===== src/rtl/hazard_ctrl_pkg.sv =====
// Shared definitions for the hazard sequencer: RV32 opcodes, PC-select
// encodings, FSM state type, default NOP encoding and a decode helper.
package hazard_ctrl_pkg;

  localparam logic [6:0] OPC_LUI       = 7'b0110111;
  localparam logic [6:0] OPC_AUIPC     = 7'b0010111;
  localparam logic [6:0] OPC_JAL       = 7'b1101111;
  localparam logic [6:0] OPC_JALR      = 7'b1100111;
  localparam logic [6:0] OPC_BRANCH    = 7'b1100011;
  localparam logic [6:0] OPC_LOAD      = 7'b0000011;
  localparam logic [6:0] OPC_STORE     = 7'b0100011;
  localparam logic [6:0] OPC_ARI_ITYPE = 7'b0010011;
  localparam logic [6:0] OPC_ARI_RTYPE = 7'b0110011;

  localparam logic [1:0] PC_SEL_PC4     = 2'd0;
  localparam logic [1:0] PC_SEL_HOLD    = 2'd1;
  localparam logic [1:0] PC_SEL_BR_TGT  = 2'd2;
  localparam logic [1:0] PC_SEL_JMP_TGT = 2'd3;

  // addi x0, x0, 0
  localparam logic [31:0] NOP_INST_DEFAULT = 32'h0000_0013;

  typedef enum logic {
    StRun,
    StBrWait
  } state_e;

  // True for opcodes whose instructions write a destination register.
  function automatic logic opc_writes_rd(input logic [6:0] opc);
    return (opc == OPC_LUI)       || (opc == OPC_AUIPC)     ||
           (opc == OPC_JAL)       || (opc == OPC_JALR)      ||
           (opc == OPC_LOAD)      || (opc == OPC_ARI_ITYPE) ||
           (opc == OPC_ARI_RTYPE);
  endfunction

endpackage


===== src/rtl/hazard_decode.sv =====
// Combinational instruction decode for the hazard sequencer.
// Ports:
//   i_ex_inst        instruction held in EX
//   i_if_inst        instruction currently out of the icache
//   o_ex_is_branch   EX holds a conditional branch
//   o_ex_is_jump     EX holds JAL or JALR
//   o_ex_writes_rd   EX writes a non-zero destination register
//   o_jalr_raw       IF holds a JALR whose rs1 is produced by the EX instruction
module hazard_decode
  import hazard_ctrl_pkg::*;
(
  input  logic [31:0] i_ex_inst,
  input  logic [31:0] i_if_inst,
  output logic        o_ex_is_branch,
  output logic        o_ex_is_jump,
  output logic        o_ex_writes_rd,
  output logic        o_jalr_raw
);

  logic [6:0] w_ex_opc;
  logic [4:0] w_ex_rd;
  logic [6:0] w_if_opc;
  logic [4:0] w_if_rs1;
  logic       w_unused_bits;

  assign w_ex_opc = i_ex_inst[6:0];
  assign w_ex_rd  = i_ex_inst[11:7];
  assign w_if_opc = i_if_inst[6:0];
  assign w_if_rs1 = i_if_inst[19:15];

  // Remaining instruction fields are irrelevant to hazard detection.
  assign w_unused_bits = ^{i_ex_inst[31:12], i_if_inst[31:20], i_if_inst[14:7]};

  assign o_ex_is_branch = (w_ex_opc == OPC_BRANCH);
  assign o_ex_is_jump   = (w_ex_opc == OPC_JAL) || (w_ex_opc == OPC_JALR);
  assign o_ex_writes_rd = opc_writes_rd(w_ex_opc) && (w_ex_rd != 5'd0);
  assign o_jalr_raw     = (w_if_opc == OPC_JALR) && o_ex_writes_rd && (w_ex_rd == w_if_rs1);

endmodule


===== src/rtl/hazard_ctrl.sv =====
// Pipeline hazard sequencer for the 3-stage core (IF | EX | WB). Owns the EX
// instruction register, chooses the next-PC source, injects NOPs on killed IF
// slots and keeps a saturating count of those bubbles.
// Ports:
//   i_clk, i_rst     clock, synchronous active-high reset
//   i_stall          cache stall; freezes the controller
//   i_inst_if        instruction out of the icache
//   i_br_valid       branch result valid for the branch in EX
//   i_br_taken       branch outcome (meaningful with i_br_valid)
//   o_ex_inst        registered EX instruction
//   o_nop_sel        IF instruction killed this cycle
//   o_pc_sel         0 PC4, 1 HOLD, 2 BR_TGT, 3 JMP_TGT
//   o_ex_hold        EX keeps its instruction
//   o_nop_count      saturating count of killed IF slots
module hazard_ctrl
  import hazard_ctrl_pkg::*;
#(
  parameter logic [31:0] NOP_INST   = NOP_INST_DEFAULT,
  parameter int unsigned BR_TIMEOUT = 8
) (
  input  logic        i_clk,
  input  logic        i_rst,
  input  logic        i_stall,
  input  logic [31:0] i_inst_if,
  input  logic        i_br_valid,
  input  logic        i_br_taken,
  output logic [31:0] o_ex_inst,
  output logic        o_nop_sel,
  output logic [1:0]  o_pc_sel,
  output logic        o_ex_hold,
  output logic [31:0] o_nop_count
);

  localparam logic [7:0] TimeoutCnt = 8'(BR_TIMEOUT);

  state_e      r_state;
  state_e      w_state_d;
  logic [31:0] r_ex_inst;
  logic [31:0] r_nop_count;
  logic [7:0]  r_wait_cnt;
  logic [7:0]  w_wait_d;

  logic        w_ex_is_branch;
  logic        w_ex_is_jump;
  logic        w_ex_writes_rd;
  logic        w_jalr_raw;
  logic        w_nop_sel;
  logic [1:0]  w_pc_sel;
  logic        w_ex_hold;
  logic [1:0]  w_br_pc;

  hazard_decode u_decode (
    .i_ex_inst      (r_ex_inst),
    .i_if_inst      (i_inst_if),
    .o_ex_is_branch (w_ex_is_branch),
    .o_ex_is_jump   (w_ex_is_jump),
    .o_ex_writes_rd (w_ex_writes_rd),
    .o_jalr_raw     (w_jalr_raw)
  );

  assign w_br_pc = i_br_taken ? PC_SEL_BR_TGT : PC_SEL_PC4;

  always_comb begin
    w_nop_sel = 1'b0;
    w_pc_sel  = PC_SEL_PC4;
    w_ex_hold = 1'b0;
    w_state_d = r_state;
    w_wait_d  = r_wait_cnt;

    if (i_stall) begin
      w_pc_sel  = PC_SEL_HOLD;
      w_ex_hold = 1'b1;
    end else begin
      unique case (r_state)
        StRun: begin
          if (w_ex_is_branch) begin
            w_nop_sel = 1'b1;
            if (i_br_valid) begin
              w_pc_sel = w_br_pc;
            end else begin
              w_pc_sel  = PC_SEL_HOLD;
              w_ex_hold = 1'b1;
              w_state_d = StBrWait;
              w_wait_d  = 8'd1;
            end
          end else if (w_ex_is_jump) begin
            w_nop_sel = 1'b1;
            w_pc_sel  = PC_SEL_JMP_TGT;
          end else if (w_jalr_raw) begin
            // One bubble lets the producer reach WB; the JALR is refetched.
            w_nop_sel = 1'b1;
            w_pc_sel  = PC_SEL_HOLD;
          end
        end
        StBrWait: begin
          w_nop_sel = 1'b1;
          if (i_br_valid) begin
            w_pc_sel  = w_br_pc;
            w_state_d = StRun;
            w_wait_d  = 8'd0;
          end else if (r_wait_cnt == TimeoutCnt) begin
            // Branch unit never answered: fall through as not-taken.
            w_pc_sel  = PC_SEL_PC4;
            w_state_d = StRun;
            w_wait_d  = 8'd0;
          end else begin
            w_pc_sel  = PC_SEL_HOLD;
            w_ex_hold = 1'b1;
            w_wait_d  = r_wait_cnt + 8'd1;
          end
        end
        default: begin
          w_state_d = StRun;
          w_wait_d  = 8'd0;
        end
      endcase
    end
  end

  always_ff @(posedge i_clk) begin
    if (i_rst) begin
      r_state     <= StRun;
      r_ex_inst   <= NOP_INST;
      r_nop_count <= 32'd0;
      r_wait_cnt  <= 8'd0;
    end else if (!i_stall) begin
      r_state    <= w_state_d;
      r_wait_cnt <= w_wait_d;
      if (!w_ex_hold) begin
        r_ex_inst <= w_nop_sel ? NOP_INST : i_inst_if;
      end
      if (w_nop_sel && (r_nop_count != 32'hFFFF_FFFF)) begin
        r_nop_count <= r_nop_count + 32'd1;
      end
    end
  end

  assign o_ex_inst   = r_ex_inst;
  assign o_nop_count = r_nop_count;
  assign o_nop_sel   = w_nop_sel;
  assign o_pc_sel    = w_pc_sel;
  assign o_ex_hold   = w_ex_hold;

endmodule


===== config.mk =====
export PLATFORM = ihp-sg13g2
export DESIGN_NAME = hazard_ctrl
export DESIGN_NICKNAME = d
export VERILOG_FILES = /design/src/rtl/hazard_ctrl_pkg.sv /design/src/rtl/hazard_decode.sv /design/src/rtl/hazard_ctrl.sv
export SDC_FILE = /design/constraint.sdc
export NUM_CORES = 1
export LEC_CHECK = 0
export ABC_AREA = 1
export BUFFER_PORTS_ARGS = -buffer_cell sg13g2_buf_2
export CAP_MARGIN = 30
export CORE_ASPECT_RATIO = 0.75
export CORE_MARGIN = 20
export CORE_UTILIZATION = 53
export DETAILED_ROUTE_END_ITERATION = 16
export PLACE_DENSITY = 0.8
export SLEW_MARGIN = 20
export SYNTH_ARGS = -nofsm -noshare
export SYNTH_HDL_FRONTEND = slang
export SYNTH_SLANG_ARGS = --single-unit

===== constraint.sdc =====
create_clock -name i_clk -period 2.6 [get_ports i_clk]
set_input_delay 0.13 -clock i_clk [delete_from_list [all_inputs] [get_ports i_clk]]
set_output_delay 0.13 -clock i_clk [all_outputs]
set_load 0.02 [all_outputs]

==> metrics.txt, run 1 <==
register bit total from synthesis=73; WHS=9.762 ps; final period utilization=95.72%; most frequent cells in the layout=109 x buf_2, 99 x nand2_1, 90 x inv_1, 73 x tiehi, 71 x dfrbpq_1; P&R area growth vs syn=37.73%; setup TNS=0 ps; Hold Crit Depth=3; sequential element share of the synthesized area=between 50% and 60%; maximum VDD drop=roughly 0.012 V; clk buf depth=2; top post-synthesis cells by area=dfrbpq_1 51%, nand2_1 10%, inv_1 6.6%, a21oi_1 5.1%, o21ai_1 4.6%; failing checks=max-fanout violations; via count=3892; Die Span X=172.3 um; Tmin final=2489 ps; total of max-cap violations=0; wirelength, routed=between 15000 and 20000 um; CTS tree=built; RSZ-0062 raised after global routing=yes; outcome=complete, but fails checks; Pleak=~240 nW; Die Height=about 140 um; fin cells=741; Worst setup EP type=flip-flop; skew final=roughly 6 ps; Worst Setup Slack, final=~110 ps; Setup violations, final=0; Worst Path Max Fanout=8; core footprint=0.01247 mm^2; Worst Path Required=approximately 2800 ps; final hold violations=0; GP Congestion=0.5180; worst min path class=input port to flip-flop; max-fanout violation count=1; most common cell after layout, fill and taps aside=buf_2; Clock Sink Count=73; Worst Path Arrival=between 2000 and 3000 ps; Avg Vias per Cell=5.252; Post-DRT Antenna Nets=0; DR iter-0 viols=284; post-synth top area share=51.42%; clk root buf=buf_4; num ports=about 110; worst slew pin tran=280.1 ps; relative slew slack=88.83%; GRT Overall Usage=a little under 9%; vias in the first global route=between 3000 and 4000; Num CTS Buffers=17; share of cells above drive strength 1=around a fifth; max-slew violations=0; PwrDens=270.3 mW/mm^2; drc violations=0; Avg Cell Area, Syn=between 10 and 15 um^2; Final nets=773; Place WS=between 20 and 30 ps; DIE AREA=approximately 0.024 mm^2; post-synth top area cell=dfrbpq_1; post-placement cell count=around 670; gr ovfl total=0; clock slew at reported path FFs=30 ps; largest net degree at the start of global routing=17; initial antenna violation count=0; worst reg-to-reg path cell count=18; warnings from Yosys=1; H-tree levels=4; cells after synthesis=about 490; first-pass GRT wire length=approximately 24000 um; Max Fclk=approximately 400 MHz; Worst-Skew Late Latency=340 ps; Port Buffers=between 100 and 150; post-layout util=76.79%; critical path class=flip-flop to flip-flop; Syn Std Cell Area=a little under 0.007 mm^2; HPWL Detailed=11750 um; antenna fix cells=0; routed length per instance=about 21 um; initial core utilization=55.75%; Pre-Repair DR Iteration Count=4; CP Launch Type=flip-flop; tap cells=0; count of cell types in the netlist=26; # rows=25
critical path, stage by stage (launching register included):
cell and delay (ps):
dfrbpq_2 210, nand2_2 70, nor3_2 90, nand4_1 190, nor3_2 140, nand4_1 190
nor3_2 150, nand4_1 130, buf_2 110, nor3_2 110, nand4_1 140, buf_4 110
nor3_2 110, nand4_1 190, nand2_2 120, buf_4 140, nor2b_1 40, nor2_1 90
nor2_2 50
area by class of cell:
cell class,count,area [um^2]
timing repair buffer,176,1809
sequential,73,3580
multi-input combinational,311,2771
inverter,84,459.0
clock inverter,7,38.10
fill,553,2896
clock buffer,17,391.9
tie,73,529.8
routing by layer:
layer / GRT usage (%) / up-vias / wire [um]
Metal2: 22.68 / 1727 / 8566
Metal3: 13.42 / 116 / 6384
Metal5: 0 / - / 25
Metal4: 0.1312 / 4 / 689
Metal1: - / 2045 / -
synthesized netlist by cell type (all sizes together):
master	instances
a21o	2
a21oi	39
a22oi	7
and2	1
and3	2
buf	17
dfrbpq	73
inv	84
nand2	101
nand2b	2
nand3	23
nand3b	2
nand4	14
nor2	41
nor2b	6
nor3	19
nor4	3
o21ai	35
tiehi	1
xnor2	11
xor2	3
path summary, 6_finish.rpt:
kind,from,end,slack (ps)
max,o_nop_count[1]$_SDFFE_PP0P_,o_nop_count[29]$_SDFFE_PP0P_,110
min,i_inst_if[19],o_ex_inst[19]$_SDFFE_PP0P_,10
max reg2reg,o_nop_count[1]$_SDFFE_PP0P_,o_nop_count[29]$_SDFFE_PP0P_,110
min reg2reg,o_ex_inst[18]$_SDFFE_PP0P_,o_ex_inst[18]$_SDFFE_PP0P_,290
registers in the layout, indices dropped and copies added (netlist names):
name / count
o_ex_inst: 32
o_nop_count: 32
r_wait_cnt: 8
r_state: 1
power breakdown:
part | switching (W) | internal [W] | total [W]
clock | 0.000305 | 0.000472 | 0.000776
sequential | 0.0000208 | 0.00157 | 0.00159
combinational | 0.000130 | 0.0000937 | 0.000224
total | 0.000455 | 0.00213 | 0.00259
repair_timing:
item | 4_1_cts | 5_1_grt
gates resized for setup | 0 | 17
setup endpoints to repair | 0 | 32
setup buffers | 0 | 13
hold buffers | 30 | 2
hold endpoints to repair | 30 | 2
cell families (layout without fill, tap and decap cells):
family                    count (synthesis)  count (layout)  synth area share, %
and+or+nand+nor                         214             214                25.54
other                                     1              73               0.1044
buffers and inverters                   101             284                8.897
xor gates and xnor gates                 14              14                2.922
AOI/OAI and AO/OA                        83              83                11.11
DFF                                      73              73                51.42
stage by stage:
stage | total power (W) | instance area [um^2]
2_1_floorplan | 0.001709 | 7477
3_3_place_gp | 0.001785 | 8457
3_5_place_dp | 0.001791 | 8457
4_1_cts | 0.002592 | 9377
5_1_grt | 0.002669 | 9578
6_report | 0.002589 | 9578
Note: power is estimated with default switching activity, not from simulation.
==> inputs of run 2 (changes only) <==
- CELL_PAD_IN_SITES_DETAIL_PLACEMENT: default -> 2
- CELL_PAD_IN_SITES_GLOBAL_PLACEMENT: default -> 2
- CORE_UTILIZATION: 53 -> 33
- PLACE_DENSITY: 0.8 -> default
- PLACE_DENSITY_LB_ADDON: default -> 0.1
- SYNTH_HIERARCHICAL: default -> 1
==> run 2 against run 1 <==
  * The run still ends with max-fanout violations unresolved
  * Setup slack worse by 63 ps
  * Clock skew is 0.94 ps lower
  * Routed wire length is 36% higher
  * Clock power is 74% higher
  * Critical path depth is 2 higher
  * Via count is 2.9% higher
  * Global-route usage is 0.81 points lower
  * First-iteration DRC count is 51% lower
  * Die area is 46% higher
  * Final cell count is 4.6% higher
  * Sequential power hardly changed
  * Flip-flop and latch count stayed put
  * Highest routed layer unchanged
==> metrics.txt, run 2 <==
outcome=complete, but fails checks; failing checks=max-fanout violations; core footprint=between 0.02 and 0.025 mm^2; Num CTS Buffers=17; PwrDens=a little over 300 mW/mm^2; Worst Path Required=~2800 ps; internal power=approximately 0.0026 W; Post-DRT Antenna Nets=0; most frequent cells in the layout=110 x buf_2, 98 x inv_1, 73 x tiehi, 71 x dfrbpq_1; Clock Sink Count=73; warnings from Yosys=4; maximum VDD drop=around 0.0054 V; tap cells=0; Psw=approximately 0.00057 W; Fill cells=between 1000 and 1500; Avg Vias per Cell=around 5.2; Crit path largest cell delay=roughly 200 ps; Port Buffers=roughly 100; internal reg-to-reg setup slack=between 40 and 50 ps; clk buf depth=2; first-pass GRT wire length=32090 um; clock slew at reported path FFs=30 ps; final period utilization=between 90% and 100%; Crit. Startpoint=o_nop_count[2]$_SDFFE_PP0P_; Sequential cell area=0.003580 mm^2; R2R Path Start=o_nop_count[2]$_SDFFE_PP0P_; Worst path slowest cell=dfrbpq_1; wirelength, routed=21280 um; worst min path class=input port to flip-flop; DR iter-0 viols=140; Worst-Skew Late Latency=approximately 300 ps; multi-input logic area=0.002890 mm^2; skew final=around 5.2 ps; crit-path cells=inv_1 > nor3_2 > nand4_1 > buf_1 > nor3_2 > nand4_1 > buf_2 > nor3_2 > nand4_1 > nor3_2 > nand4_1 > buf_2 > nor3_2 > nand4_1 > buf_2 > buf_8 > buf_2 > nand3_1 > nand2_1 > nor2_1; num ports=around 110; GP Congestion=around 0.54; max-fanout violation count=1; HP Start=i_inst_if[24]; worst slew pin tran=approximately 280 ps; initial antenna violation count=0; Place WS=-170.6 ps; Max Fclk=between 300 and 400 MHz; Worst Setup Slack, final=between 40 and 50 ps; share of cells above drive strength 1=roughly 22%; drc violations=0; relative slew slack=around 89%; routed length per instance=27.45 um; Setup violations, final=0; GRT Overall Usage=under 10%; share of total power in combinational logic=6.7%; Sequential Power Share=50.4%; via count=4005; Pleak=between 600 and 700 nW; clk root buf=buf_8; setup TNS=0 ps; Clock power frac=a little over two fifths; final hold violations=0; # rows=32; gr ovfl total=0; P&R area growth vs syn=42.93%; initial core utilization=between 30% and 40%; sw frac=a little under a fifth; Die Span X=roughly 210 um; CP Launch Type=flip-flop; critical path class=flip-flop to flip-flop; Worst Path Arrival=2720 ps; Final nets=roughly 810; CTS tree=built; H-tree levels=4; max-slew violations=0; Worst Path Max Fanout=8; critical path buffer and inverter count=7; vias in the first global route=about 4500; WHS=12.89 ps; most common cell after layout, fill and taps aside=buf_2; cells after synthesis=between 500 and 600; total of max-cap violations=0; largest net degree at the start of global routing=17; antenna fix cells=0; Tmin final=2552 ps; Avg Cell Area, Syn=about 14 um^2; DIE AREA=0.03494 mm^2; Die Height=roughly 170 um; Pre-Repair DR Iteration Count=4; Syn Std Cell Area=just over 0.007 mm^2; Largest delay share family, worst path=simple AND/OR/NAND/NOR gates; Worst setup EP type=flip-flop; HPWL Detailed=about 15000 um
## run 2: routing by layer
layer	up-vias	track usage (%)	routed length (um)	part of all wire, %
Metal1	2116	-	-	-
Metal2	1863	20.37	11990	56
Metal3	24	12.56	9178	43
Metal4	2	0	103	0.48
Metal5	-	0	7	0.033
## run 2: metrics by stage
stage | util [%] | power (W) | instance area (um^2) | cells
finish | 49.60 | 0.003148 | 10140 | 775
CTS | 48.32 | 0.003151 | 9876 | 762
global placement | 42.39 | 0.001778 | 8664 | 698
global route | 49.60 | 0.003239 | 10140 | 775
detailed placement | 42.39 | 0.001786 | 8664 | 698
floorplan | - | 0.001697 | 7615 | 576
## run 2: cell type report
class,count,share of cell area (%)
tie,73,5.226
sequential,73,35.31
timing repair buffer,195,18.15
clock buffer,17,7.392
inverter,93,5.030
clock inverter,7,0.3759
multi-input combinational,317,28.51
## run 2: path summary, 6_finish.rpt
check	endpoint	depth (start not counted)
worst min register to register	o_ex_inst[31]$_SDFFE_PP0P_	2
worst max register to register	o_nop_count[17]$_SDFFE_PP0P_	20
worst max-delay path	o_nop_count[17]$_SDFFE_PP0P_	20
worst min-delay path	o_ex_inst[24]$_SDFFE_PP0P_	3
## run 2: power groups by stage
stage	Clock [W]	Sequential [W]	Combinational, W
final	0.00135	0.00159	0.000211
after global routing	0.00142	0.00159	0.000234
after CTS	0.00136	0.00159	0.000201
after detailed placement	0	0.00160	0.000187
after global placement	0	0.00160	0.000181
after floorplan	0	0.00161	0.0000841
## run 2: timing repair
| item | 4_1_cts | 5_1_grt |
|---|---|---|
| endpoints found under the hold margin | 14 | 2 |
| setup buffers | 26 | 16 |
| endpoints found under the setup margin | 27 | 32 |
| gates cloned | 0 | 0 |
| hold buffers | 14 | 2 |
| gates resized for setup | 2 | 32 |
| pin swaps | 4 | 12 |
## run 2: worst min-delay path, cell delays in order
cell and delay, ps:
buf_2 60, nand3_1 40, o21ai_1 40
==> inputs of run 3 (changes only) <==
- HOLD_SLACK_MARGIN: default -> 0.05
==> run 3 against run 2 <==
  * The flow still finishes with violations (max-fanout violations)
  * Sequential share of layout area is 0.52 points lower
  * First-iteration DRC count rose by 2.1%
  * Die area unchanged
  * Clock power about the same
  * Clock skew hardly changed
  * Clock-buffer cell count unchanged
  * Power grew 0.28%
  * Core utilization grew 0.75 points
  * Largest cell class unchanged
==> metrics.txt, run 3 (same netlist as run 2, synthesis figures left out) <==
share of cells above drive strength 1=approximately a fifth; first-pass GRT wire length=33150 um; most frequent cells in the layout=110 x buf_2, 97 x inv_1, 73 x tiehi, 71 x dfrbpq_1, 66 x nand2_1; Tmin final=2586 ps; initial antenna violation count=0; Crit. Startpoint=o_nop_count[0]$_SDFFE_PP0P_; failing checks=max-fanout violations; DR iter-0 viols=approximately 140; via count=~4100; routed length per instance=27.59 um; tap cells=0; Worst Setup Slack, final=roughly 14 ps; relative slew slack=89.58%; Final nets=~800; Worst Setup EP=o_nop_count[7]$_SDFFE_PP0P_; PwrDens=306.8 mW/mm^2; total of max-cap violations=0; final hold violations=0; final period utilization=99.47%; gr ovfl total=0; Place WS=-170.6 ps; post-route cell area=between 0.01 and 0.015 mm^2; Avg Vias per Cell=between 5 and 6; critical path class=flip-flop to flip-flop; post-placement cell count=between 600 and 700; CTS tree=built; num ports=approximately 110; max-slew violations=0; Worst-Skew Late Latency=about 300 ps; DR WL Metal4=218 um; maximum VDD drop=between 0.008 and 0.009 V; Die Span X=209.3 um; Port Buffers=around 100; worst slew pin tran=around 260 ps; Pre-Repair DR Iteration Count=4; internal reg-to-reg setup slack=10 ps; worst r2r dst=o_nop_count[7]$_SDFFE_PP0P_; WHS=between 70 and 80 ps; Num CTS Buffers=17; largest net degree at the start of global routing=17; Worst Path Max Fanout=8; Clock Sink Count=73; most common cell after layout, fill and taps aside=buf_2; GP Congestion=roughly 0.54; outcome=complete, but fails checks; CP Launch Type=flip-flop; Metal2 WL=around 12000 um; max-fanout violation count=1; initial core utilization=a little over a third; clk buf depth=2; Pleak=673.1 nW; Worst setup EP type=flip-flop; Hold Crit Depth=3; Setup violations, final=0; core footprint=about 0.02 mm^2; vias in the first global route=4551; clock slew at reported path FFs=roughly 30 ps; P&R area growth vs syn=45.08%; Metal3 wire length=approximately 9000 um; R2R Path Start=o_nop_count[0]$_SDFFE_PP0P_; HPWL Detailed=about 15000 um; worst min path class=input port to flip-flop; antenna fix cells=0; wirelength, routed=between 20000 and 25000 um; Max Fclk=386.7 MHz; drc violations=0; Placed Area=0.008664 mm^2; # rows=32; worst reg-to-reg path cell count=20; Post-DRT Antenna Nets=0; Worst Path Arrival=between 2000 and 3000 ps; skew final=between 5 and 6 ps; DIE AREA=~0.035 mm^2; GRT Overall Usage=under 10%; Worst Path Required=about 2800 ps; clk root buf=buf_8; fin cells=between 700 and 800; H-tree levels=4; setup TNS=0 ps; Die Height=between 150 and 200 um
==> run 3: cell count changes in the layout (fill, tap and decap cells not counted), sizes merged <==
cell         delta
buf             -2
dlygate4sd3    +14
==> run 3: worst max-delay path, stage by stage (launching register included) <==
cell and delay, ps:
dfrbpq_2 190, nand2_2 70, nor3_2 140, nand4_1 130, buf_2 110, nor3_2 100
nand4_1 120, buf_2 120, nor3_2 90, nand4_1 180, nor3_2 130, nand4_1 120
buf_2 120, nor3_2 140, nand4_1 120, buf_2 120, buf_4 100, buf_4 100
nand3_1 60, nand2_1 80, nor2b_1 100
==> run 3: stage by stage <==
stage	utilization (%)	power [W]
global route	50.35	0.003251
floorplan	-	0.001697
global placement	42.39	0.001778
detailed placement	42.39	0.001786
CTS	49.52	0.003165
finish	50.35	0.003157
==> run 3: power by group <==
group | internal [W] | switching [W] | total, W
logic | 0.0000912 | 0.000132 | 0.000223
registers | 0.00156 | 0.0000206 | 0.00158
clock network | 0.000928 | 0.000420 | 0.00135
total | 0.00258 | 0.000573 | 0.00316
==> run 3: timing repair <==
item                                    CTS  global route
hold buffers                             29             1
gates resized for setup                   2            22
setup buffers                            26            13
endpoints found under the setup margin   27            32
endpoints found under the hold margin    29             1
pin swaps                                 4            11
==> run 3: worst min path at each step <==
stage | from | to | slack (ps)
floorplan | i_stall | r_state$_SDFFE_PP0N_ | 210
detailed placement | o_ex_inst[31]$_SDFFE_PP0P_ | o_ex_inst[31]$_SDFFE_PP0P_ | 290
finish | i_inst_if[0] | o_ex_inst[0]$_SDFFE_PP1P_ | 70
CTS | i_inst_if[1] | o_ex_inst[1]$_SDFFE_PP1P_ | 50
global route | i_inst_if[0] | o_ex_inst[0]$_SDFFE_PP1P_ | 60
global placement | o_ex_inst[31]$_SDFFE_PP0P_ | o_ex_inst[31]$_SDFFE_PP0P_ | 280
==> run 3: metal layers <==
layer	vias up	track usage (%)	part of all wire [%]
Metal5	-	0	0
Metal4	0	0	1.0
Metal3	31	12.66	42
Metal2	1901	21.53	57
Metal1	2146	-	-
==> run 3: layout make-up <==
class / instances / area, um^2
clock buffers: 17 / 749.3
clock inverters: 7 / 38.10
fillers: 1372 / 10150
inverters: 93 / 511.7
multi-input cells: 317 / 2854
flip-flops and latches: 73 / 3580
tie cells: 73 / 529.8
repair buffers: 207 / 2027
